[config.mk]
export PLATFORM = ihp-sg13g2
export DESIGN_NAME = stage_fetch
export DESIGN_NICKNAME = d
export VERILOG_FILES = /design/src/rtl/stage_fetch_pkg.sv /design/src/rtl/stage_fetch_buffer.sv /design/src/rtl/stage_fetch.sv
export SDC_FILE = /design/constraint.sdc
export NUM_CORES = 1
export LEC_CHECK = 0
export BUFFER_PORTS_ARGS = -buffer_cell sg13g2_buf_2
export CORE_MARGIN = 20
export CORE_UTILIZATION = 51
export DETAILED_ROUTE_END_ITERATION = 10
export GPL_TIMING_DRIVEN = 1
export PLACE_DENSITY = 0.82
export SLEW_MARGIN = 30
export SYNTH_ARGS = -nofsm -noshare
export SYNTH_HDL_FRONTEND = slang
export SYNTH_SLANG_ARGS = --single-unit
[constraint.sdc]
create_clock -name i_Clock -period 3.37 [get_ports i_Clock]
set_input_delay 0 -clock i_Clock [delete_from_list [all_inputs] [get_ports i_Clock]]
set_output_delay 0 -clock i_Clock [all_outputs]
set_load 0.02 [all_outputs]
[src/rtl/stage_fetch_pkg.sv]
// Shared types and constants for the instruction fetch stage.
package stage_fetch_pkg;

   // Canonical RISC-V NOP (addi x0, x0, 0), presented in place of a faulted word
   localparam logic [31:0] NOP_WORD = 32'h0000_0013;

   // One decoded-side fetch entry
   typedef struct packed {
      logic [31:0] pc;
      logic [31:0] word;
      logic        fault;
   } FetchEntry_t;

   // Address n words behind pc, modulo 2^32
   function automatic logic [31:0] pc_back(input logic [31:0] pc, input logic [1:0] n);
      return pc - {28'd0, n, 2'b00};
   endfunction

endpackage

[src/rtl/stage_fetch_buffer.sv]
// Two-entry in-order fetch buffer; slot 0 is always the head.
module fetch_buffer
   import stage_fetch_pkg::*;
(
   input  logic        clk,
   input  logic        rst_n,
   input  logic        flush,
   input  logic        push,
   input  FetchEntry_t push_entry,
   input  logic        pop,
   output FetchEntry_t head,
   output logic [1:0]  count
);

   FetchEntry_t [1:0] slot_q, slot_d;
   logic [1:0]        count_q, count_d;
   logic              do_pop;

   // Next slot contents and occupancy; flush discards everything but a same-cycle push
   always_comb begin
      slot_d  = slot_q;
      count_d = count_q;
      do_pop  = pop && (count_q != 2'd0);
      if (flush) begin
         count_d = push ? 2'd1 : 2'd0;
         if (push) begin
            slot_d[0] = push_entry;
         end
      end else if (push && do_pop) begin
         if (count_q == 2'd1) begin
            slot_d[0] = push_entry;
         end else begin
            slot_d[0] = slot_q[1];
            slot_d[1] = push_entry;
         end
      end else if (push) begin
         if (count_q == 2'd0) begin
            slot_d[0] = push_entry;
         end else begin
            slot_d[1] = push_entry;
         end
         count_d = count_q + 2'd1;
      end else if (do_pop) begin
         slot_d[0] = slot_q[1];
         count_d   = count_q - 2'd1;
      end
   end

   // Storage and occupancy registers
   always_ff @(posedge clk or negedge rst_n) begin
      if (!rst_n) begin
         slot_q  <= '0;
         count_q <= '0;
      end else begin
         slot_q  <= slot_d;
         count_q <= count_d;
      end
   end

   assign head  = slot_q[0];
   assign count = count_q;

endmodule

[src/rtl/stage_fetch.sv]
// Instruction fetch stage: issues word fetches, tracks in-flight requests,
// drops stale responses after a redirect and buffers entries for decode.
module stage_fetch
   import stage_fetch_pkg::*;
#(
   parameter logic [31:0] RESET_VECTOR = 32'h0000_0000
) (
   input  logic        i_Clock,
   input  logic        i_Reset_n,
   output logic        o_IMemReq,
   output logic [31:0] o_IMemAddr,
   input  logic        i_IMemGrant,
   input  logic        i_IMemValid,
   input  logic [31:0] i_IMemData,
   input  logic        i_IMemError,
   input  logic        i_Stall,
   input  logic        i_Redirect,
   input  logic [31:0] i_RedirectTarget,
   output logic        o_Valid,
   output logic [31:0] o_InstructionWord,
   output logic [31:0] o_PC,
   output logic        o_FetchFault
);

   logic [31:0] pc_q, pc_d;
   logic [1:0]  out_q, out_d;
   logic [1:0]  drop_q, drop_d;
   logic        halt_q, halt_d;
   logic        hold_q, hold_d;

   logic        cap_ok, grant, resp, resp_live;
   logic        buf_push, buf_pop, buf_flush;
   FetchEntry_t buf_in, buf_head;
   logic [1:0]  buf_count;

   // Request generation: a presented-but-ungranted request stays up even if halt arrives
   always_comb begin
      cap_ok     = (3'(out_q) + 3'(buf_count)) < 3'd2;
      o_IMemReq  = i_Reset_n && !i_Redirect && (hold_q || (cap_ok && !halt_q));
      o_IMemAddr = {pc_q[31:2], 2'b00};
      grant      = o_IMemReq && i_IMemGrant;
      resp       = i_IMemValid && (out_q != 2'd0);
      resp_live  = resp && (drop_q == 2'd0);
   end

   // Next-state and buffer control; redirect takes priority over everything else
   always_comb begin
      pc_d      = pc_q;
      out_d     = out_q + 2'(grant) - 2'(resp);
      drop_d    = drop_q;
      halt_d    = halt_q;
      hold_d    = o_IMemReq && !i_IMemGrant;
      buf_flush = 1'b0;
      buf_pop   = (buf_count != 2'd0) && !i_Stall;
      buf_push  = resp_live;
      // Live requests were issued back-to-back from the current PC, so the
      // oldest one sits out_q words behind it; no per-request PC queue needed.
      buf_in.pc    = pc_back(pc_q, out_q);
      buf_in.word  = i_IMemError ? NOP_WORD : i_IMemData;
      buf_in.fault = i_IMemError;
      if (grant) begin
         pc_d = pc_q + 32'd4;
      end
      if (resp && (drop_q != 2'd0)) begin
         drop_d = drop_q - 2'd1;
      end
      if (resp_live && i_IMemError) begin
         halt_d = 1'b1;
      end
      if (i_Redirect) begin
         pc_d         = i_RedirectTarget;
         buf_flush    = 1'b1;
         buf_pop      = 1'b0;
         drop_d       = out_q - 2'(resp);
         halt_d       = (i_RedirectTarget[1:0] != 2'b00);
         hold_d       = 1'b0;
         buf_push     = (i_RedirectTarget[1:0] != 2'b00);
         buf_in.pc    = i_RedirectTarget;
         buf_in.word  = NOP_WORD;
         buf_in.fault = 1'b1;
      end
   end

   // Fetch state registers
   always_ff @(posedge i_Clock or negedge i_Reset_n) begin
      if (!i_Reset_n) begin
         pc_q   <= RESET_VECTOR;
         out_q  <= '0;
         drop_q <= '0;
         halt_q <= 1'b0;
         hold_q <= 1'b0;
      end else begin
         pc_q   <= pc_d;
         out_q  <= out_d;
         drop_q <= drop_d;
         halt_q <= halt_d;
         hold_q <= hold_d;
      end
   end

   fetch_buffer u_fetch_buffer (
      .clk        (i_Clock),
      .rst_n      (i_Reset_n),
      .flush      (buf_flush),
      .push       (buf_push),
      .push_entry (buf_in),
      .pop        (buf_pop),
      .head       (buf_head),
      .count      (buf_count)
   );

   // Decode-facing outputs come straight from the buffer head
   always_comb begin
      o_Valid           = (buf_count != 2'd0);
      o_InstructionWord = buf_head.word;
      o_PC              = buf_head.pc;
      o_FetchFault      = buf_head.fault;
   end

endmodule

==> results of run 1 <==
power by group through the flow:
stage | logic, mW | clock network [mW] | registers (mW)
after floorplan | 0.487 | 0 | 3.12
after global placement | 0.635 | 0 | 3.18
after detailed placement | 0.652 | 0 | 3.18
after CTS | 0.710 | 2.10 | 3.17
after global routing | 0.782 | 2.20 | 3.19
final | 0.716 | 2.09 | 3.17
flip-flops by register name, summed over array words and instances (netlist names):
| register | count |
|---|---|
| u_fetch_buffer.head | 65 |
| u_fetch_buffer.slot_q | 65 |
| pc_q | 32 |
| drop_q | 2 |
| out_q | 2 |
| u_fetch_buffer.count | 2 |
| halt_q | 1 |
| hold_q | 1 |
cells in the mapped netlist (all sizes together):
cell and instances:
nand3 17, tielo 1, or4 3, xor2 25, and2 15, nand4 18, dfrbpq 170, o21ai 143
nor2 69, nor4 27, nand3b 5, a22oi 19, a21o 13, nand2b 14, xnor2 33, and3 5
a21oi 64, buf 198, a221oi 13, and4 3, or2 5, nand2 168, nor2b 17, inv 22
mux2 26, nor3 25, or3 2
worst max-delay path, delay by kind of cell, from the launching register on:
kind            cells  cell delay (ns)
buf+inv             2             0.46
mux                 1             0.18
simple gates        3             0.86
flops               1             0.24
compound gates      1             0.34
through the flow:
step | setup slack [ns] | hold WS (ns) | total power [mW] | instances
after floorplan | 1.88 | 0.0587 | 3.61 | 1121
after detailed placement | 1.21 | 0.145 | 3.84 | 1203
after CTS | 1.19 | 0.0252 | 5.97 | 1336
final | 1.15 | 0.157 | 5.97 | 1337
after global placement | 1.23 | 0.146 | 3.82 | 1203
after global routing | 0.930 | 0.0927 | 6.17 | 1337
worst paths after layout:
kind | start | to | cells past startpoint
setup / recovery | out_q[1] | u_fetch_buffer.head[42] | 7
hold reg to reg | u_fetch_buffer.head[15] | u_fetch_buffer.head[15] | 2
setup reg to reg | out_q[1] | u_fetch_buffer.head[42] | 7
max in group asynchronous | i_Reset_n | u_fetch_buffer.slot_q[89] | 7
min in group asynchronous | i_Reset_n | u_fetch_buffer.head[62] | 2
hold / removal | i_RedirectTarget[18] | pc_q[18] | 4
kinds of logic after synthesis:
| group | count (synthesis) | share of synthesized area, % |
|---|---|---|
| and+or+nand+nor | 393 | 19.7 |
| AOI/OAI and AO/OA | 252 | 14.2 |
| buffers and inverters | 220 | 9.71 |
| DFF | 170 | 48.7 |
| xor gates and xnor gates | 58 | 4.92 |
| muxes | 26 | 2.76 |
| other | 1 | 0.0424 |
area by class of cell:
class | count | area [um2] | area share (%)
clock buffers | 49 | 1500 | 7.27
clock inverters | 10 | 54.4 | 0.263
tie cells | 2 | 14.5 | 0.0701
multi-input cells | 729 | 7120 | 34.4
repair buffers | 355 | 3560 | 17.2
flip-flops and latches | 170 | 8330 | 40.2
inverters | 22 | 120 | 0.578
cell usage in the layout (no fill, tap or decap), types with 13 or more instances in the layout:
master         instances
o21ai_1              143
buf_16                16
buf_1                113
nand2b_1              14
a21o_1                13
nand3_1               17
nor2_1                69
dlygate4sd3_1         75
dfrbpq_1             170
xnor2_1               33
nor3_1                24
nor2b_1               17
a221oi_1              13
mux2_1                26
a21oi_1               64
buf_2                167
nand2_1              168
buf_8                 33
inv_1                 32
nor4_1                21
a22oi_1               19
xor2_1                25
nand4_1               18
and2_1                15
layer usage:
layer	up-vias	share of wire [%]	global-route usage (%)
Metal1	4259	-	-
Metal2	4038	52	26.8
Metal3	369	42	15.6
Metal4	2	6.0	0.786
Metal5	-	0.0076	0
==> impl_results.md, run 1 <==
- Final hold violation count: 0
- Via count: 8668
- Crit path max fanout: 8
- Max Slew Vio Count: 0
- Most used cell, CP: buf_1
- P per Cell Area: 289 nW/um2
- Clock share of power: 35.0%
- Longest Clk Path Bufs: 3
- # rows: 47
- Metal2 wire length: 20.7 mm
- Netlist cell types: 34
- Ranking of synthesized cells by area: dfrbpq_1 49%, buf_1 7.7%, o21ai_1 7.6%
- Post-CTS Resized: 0
- CP Cell Sequence: o21ai_1 -> nor4_1 -> nor2_1 -> nand2_1 -> buf_1 -> buf_1 -> mux2_1
- Pins over their fanout limit: 1
- Initial Util: 52.7%
- Register area share after synthesis: 48.7%
- Status: finished, violations left
- Post-DP Area: 17900 um2
- CP max stage cell: nor2_1
- Total Wirelength: 39.6 mm
- Setup crit start kind: flop
- Final instance area: 20700 um2
- Nets: 1400
- Worst Path Arrival: 2.48 ns
- First-pass GRT wire length: 60.9 mm
- IO Count: 170
- H-tree Lvls: 5
- Syn avg cell area: 15.3 um2
- Combinational share of power: 12.0%
- Post-layout min period: 2.22 ns
- Post-CTS Setup Inserts: 0
- Reg power frac: 53.0%
- Area leader, netlist: dfrbpq_1
- Setup_tns: 0 ns
- Root Buffer: buf_8
- Clock sink total: 170
- Share of layout cells above drive strength 1: 16.8%
- Seq cells post-synth: 170
- Routability cong.: 0.554
- Total Routing Usage GR: 10.5%
- Clock slew at reported path FFs: 0.03 ns
- Worst slew margin: 75.3%
- Power Internal: 4.77 mW
- Remaining antenna violation count after routing: 0
- Path type of the worst min-delay path: in2reg
- CP required: 3.63 ns
- Number of global-route vias before repair: 8479
- FMAX: 0.450 GHz
- Initial DRC count: 669
- Pin count of the biggest net entering global routing: 17
- DR WL/cell: 29.6 um
- Drt pass-1 iters: 5
- Number of buffers created by CTS: 49
- RSZ-0062 raised after global routing: false
- Worst setup EP type: flop
- Clock insertion delay at the later pin of the skew report: 0.39 ns
- Slew @ Worst Pin: 0.620 ns
- Synth-to-Final Area Change: 20.9%
- Slowest cell delay on critical path: 0.37 ns
- Setup slack, reg-to-reg: 1.15 ns
- Setup Skew: 0.0294 ns
- Die Wd: 223 um
- Antenna Cells: 0
- # fillers: 1551
- Worst VDD drop: 0.00839 V
- Port Buffers: 167
- Syn Inst Count: 1120
- WS Path Type: reg2reg
- DR WL Metal4: 2.36 mm
- Die ar.: 49800 um2
- Sw Ratio: 20.1%
- Initial antenna violation count: 0
- LEAKAGE: 896 nW
- Die H: 223 um
- Yosys warnings: 1
- Tap cells: 0
- Grt ovf: 0
- Hold-fix buffers, CTS: 74
- Final number of setup-violating endpoints: 0
- Residual DRC: 0
- Period Utilization, post-route: 65.9%
- CTS tree: done
- Synthesized area: 17100 um2
- Core box area: 32500 um2
- Hpwl dp: 29.1 mm
- Maximum Capacitance Violations: 0
- Drt via density: 6.48
- Metal3 Wirelength: 16.6 mm
- Final Core Density: 63.7%
- Synth top area share: 48.7%
- NetSw: 1.20 mW
- Failing checks: max-fanout violations
Note: power is estimated with default switching activity, not from simulation.
==> run 2: changes to the inputs <==
==> constraint.sdc (replaced) <==
create_clock -name i_Clock -period 2.3 [get_ports i_Clock]
set_input_delay 0 -clock i_Clock [delete_from_list [all_inputs] [get_ports i_Clock]]
set_output_delay 0 -clock i_Clock [all_outputs]
set_load 0.02 [all_outputs]
==> run 2 against run 1 <==
The flow still finishes with violations (max-fanout violations). Register-to-register slack lost 0.77 ns. Wire length shrank 0.26%. Combinational power grew 47%. Non-clock buffer count grew 7. Largest power group unchanged.
==> impl_results.md, run 2 (same netlist as run 1, synthesis figures left out) <==
- Status: finished, violations left
- Failing checks: max-fanout violations
- Setup ws final: 0.379 ns (-0.770 ns)
- Remaining antenna violation count after routing: 0 (unchanged)
- Commonest non-fill, non-tap cell in the layout: buf_2
- Setup crit start kind: flop
- Hpwl dp: 29.5 mm (+1.6%)
- IO Count: 170 (unchanged)
- Worst path bufs/invs: 3 (+1)
- Total Routing Usage GR: 10.4% (-0.10 points)
- Die H: 223 um (unchanged)
- Clock share of power: 35.0% (about the same)
- Share of layout cells above drive strength 1: 17.1% (+0.36 points)
- NetSw: 1.76 mW (+47%)
- P per Cell Area: 421 nW/um2 (+46%)
- Multi-input gate area: 7120 um2 (unchanged)
- Drt via density: 6.35 (-2.1%)
- CP Cell Sequence: o21ai_1 -> nor3_1 -> nand2_1 -> buf_2 -> buf_2 -> buf_1 -> o21ai_1
- # fillers: 1552 (+0.064%)
- Worst VDD drop: 0.00763 V (-9.0%)
- Synth-to-Final Area Change: 21.4%
- Clock slew at reported path FFs: 0.03 ns (about the same)
- Number of global-route vias before repair: 8444 (-0.41%)
- Maximum Capacitance Violations: 0 (unchanged)
- Root Buffer: buf_8
- Combinational share of power: 12.0% (about the same)
- First-pass GRT wire length: 60.2 mm (-1.1%)
- Routability cong.: 0.552 (-0.43%)
- Slowest cell delay on critical path: 0.37 ns (about the same)
- Tap cells: 0 (unchanged)
- Grt ovf: 0 (unchanged)
- Via count: 8532 (-1.6%)
- Longest Clk Path Bufs: 3 (unchanged)
- Crit path max fanout: 8 (unchanged)
- PnR Total Power: 8.76 mW (+47%)
- DR WL Metal4: 1.70 mm (-28%)
- Final number of setup-violating endpoints: 0 (unchanged)
- Core box area: 32500 um2 (unchanged)
- RSZ-0062 raised after global routing: false
- Most frequent cells in the layout: 172 x buf_2, 170 x dfrbpq_1, 168 x nand2_1
- Metal2 wire length: 20.7 mm (+0.23%)
- Initial DRC count: 582 (-13%)
- Nets: 1407 (+0.50%)
- CTS tree: done
- Pin count of the biggest net entering global routing: 17 (unchanged)
- Sw Ratio: 20.1% (about the same)
- Power Internal: 7.00 mW (+47%)
- Worst slew margin: 81.1% (+5.8 points)
- Antenna Cells: 0 (unchanged)
- Crit path max-delay family: simple AND/OR/NAND/NOR gates
- Die ar.: 49800 um2 (unchanged)
- Worst Path Arrival: 2.16 ns (-0.32 ns)
- Initial Util: 52.7% (unchanged)
- H-tree Lvls: 5 (unchanged)
- FMAX: 0.521 GHz (+16%)
- WS Path Type: reg2reg
- Post-layout min period: 1.92 ns (-0.300 ns)
- Residual DRC: 0 (unchanged)
- Clock insertion delay at the later pin of the skew report: 0.38 ns (about the same)
- Worst setup EP type: flop
- Number of buffers created by CTS: 49 (unchanged)
- Final hold violation count: 0 (unchanged)
- Worst slack at placement: 0.447 ns (-0.766 ns)
- Initial antenna violation count: 0 (unchanged)
- Path type of the worst min-delay path: in2reg
- Reg power frac: 53.0% (about the same)
- CP max stage cell: nand2_1
- Port Buffers: 167 (unchanged)
- Register Area: 8330 um2 (unchanged)
- Clock sink total: 170 (unchanged)
- Post-CTS Resized: 0 (unchanged)
- Pins over their fanout limit: 1 (unchanged)
- Setup_tns: 0 ns (unchanged)
- LEAKAGE: 895 nW (-0.13%)
- Period Utilization, post-route: 83.5% (+18 points)
- Drt pass-1 iters: 5 (unchanged)
- Setup Skew: 0.0100 ns (-0.0194 ns)
- # rows: 47 (unchanged)
- DR WL/cell: 29.4 um (-0.78%)
- Total Wirelength: 39.5 mm (-0.26%)
- Post-CTS Setup Inserts: 0 (unchanged)
- Metal3 Wirelength: 17.1 mm (+3.1%)
- CP required: 2.54 ns (-1.09 ns)
- Die Wd: 223 um (unchanged)
- Max Slew Vio Count: 0 (unchanged)
- Slew @ Worst Pin: 0.475 ns (-0.145 ns)
run 2: cell count changes in the layout (fill, tap and decap cells not counted):
| cell | before | now |
|---|---|---|
| buf_2 | 167 | 172 |
| buf_4 | 0 | 1 |
| dlygate4sd3_1 | 75 | 76 |
run 2: what timing repair did:
item	in CTS	in global routing
endpoints found under the hold margin	136	0
hold buffers	76	0
setup endpoints to repair	0	0
run 2: final cells by class:
type                       count  area share (%)
timing repair buffer         362            17.5
tie                            2          0.0699
inverter                      22           0.576
clock buffer                  49            7.24
multi-input combinational    729            34.3
sequential                   170            40.1
clock inverter                10           0.262
run 2: final timing paths:
path	start	end	slack, ns	cells after the start
max	out_q[0]	u_fetch_buffer.slot_q[83]	0.38	7
min	i_RedirectTarget[15]	pc_q[15]	0.19	4
max reg2reg	out_q[0]	u_fetch_buffer.slot_q[83]	0.38	7
min reg2reg	u_fetch_buffer.slot_q[110]	u_fetch_buffer.slot_q[110]	0.28	2
max in group asynchronous	i_Reset_n	u_fetch_buffer.slot_q[93]	0.82	7
min in group asynchronous	i_Reset_n	pc_q[7]	0.22	2
run 2: tightest hold or removal path, cell delays in order:
cell and delay [ns]:
dlygate4sd3_1 0.36, buf_2 0.08, nand2_1 0.04, o21ai_1 0.04
run 2: metrics by stage:
step                hold WS (ns)  instances  area [um2]  util, %
finish                     0.187       1344       20800     63.9
global route               0.169       1344       20800     63.9
floorplan                 0.0587       1121       17100        -
global placement           0.163       1209       18000     55.3
detailed placement         0.161       1209       18000     55.3
CTS                        0.161       1344       20800     63.9
run 2: layer usage:
| metal | share of wire (%) | global-route usage [%] | vias up |
|---|---|---|---|
| Metal5 | 0 | 0 | - |
| Metal4 | 4.3 | 0.594 | 0 |
| Metal3 | 43 | 15.9 | 269 |
| Metal2 | 52 | 26.1 | 3992 |
| Metal1 | - | - | 4271 |
run 2: power groups by stage:
stage / combinational [mW] / sequential (mW) / clock, mW
floorplan: 0.713 / 4.58 / 0
global placement: 0.937 / 4.66 / 0
detailed placement: 0.960 / 4.67 / 0
CTS: 1.05 / 4.64 / 3.07
global route: 1.15 / 4.67 / 3.20
finish: 1.05 / 4.64 / 3.07
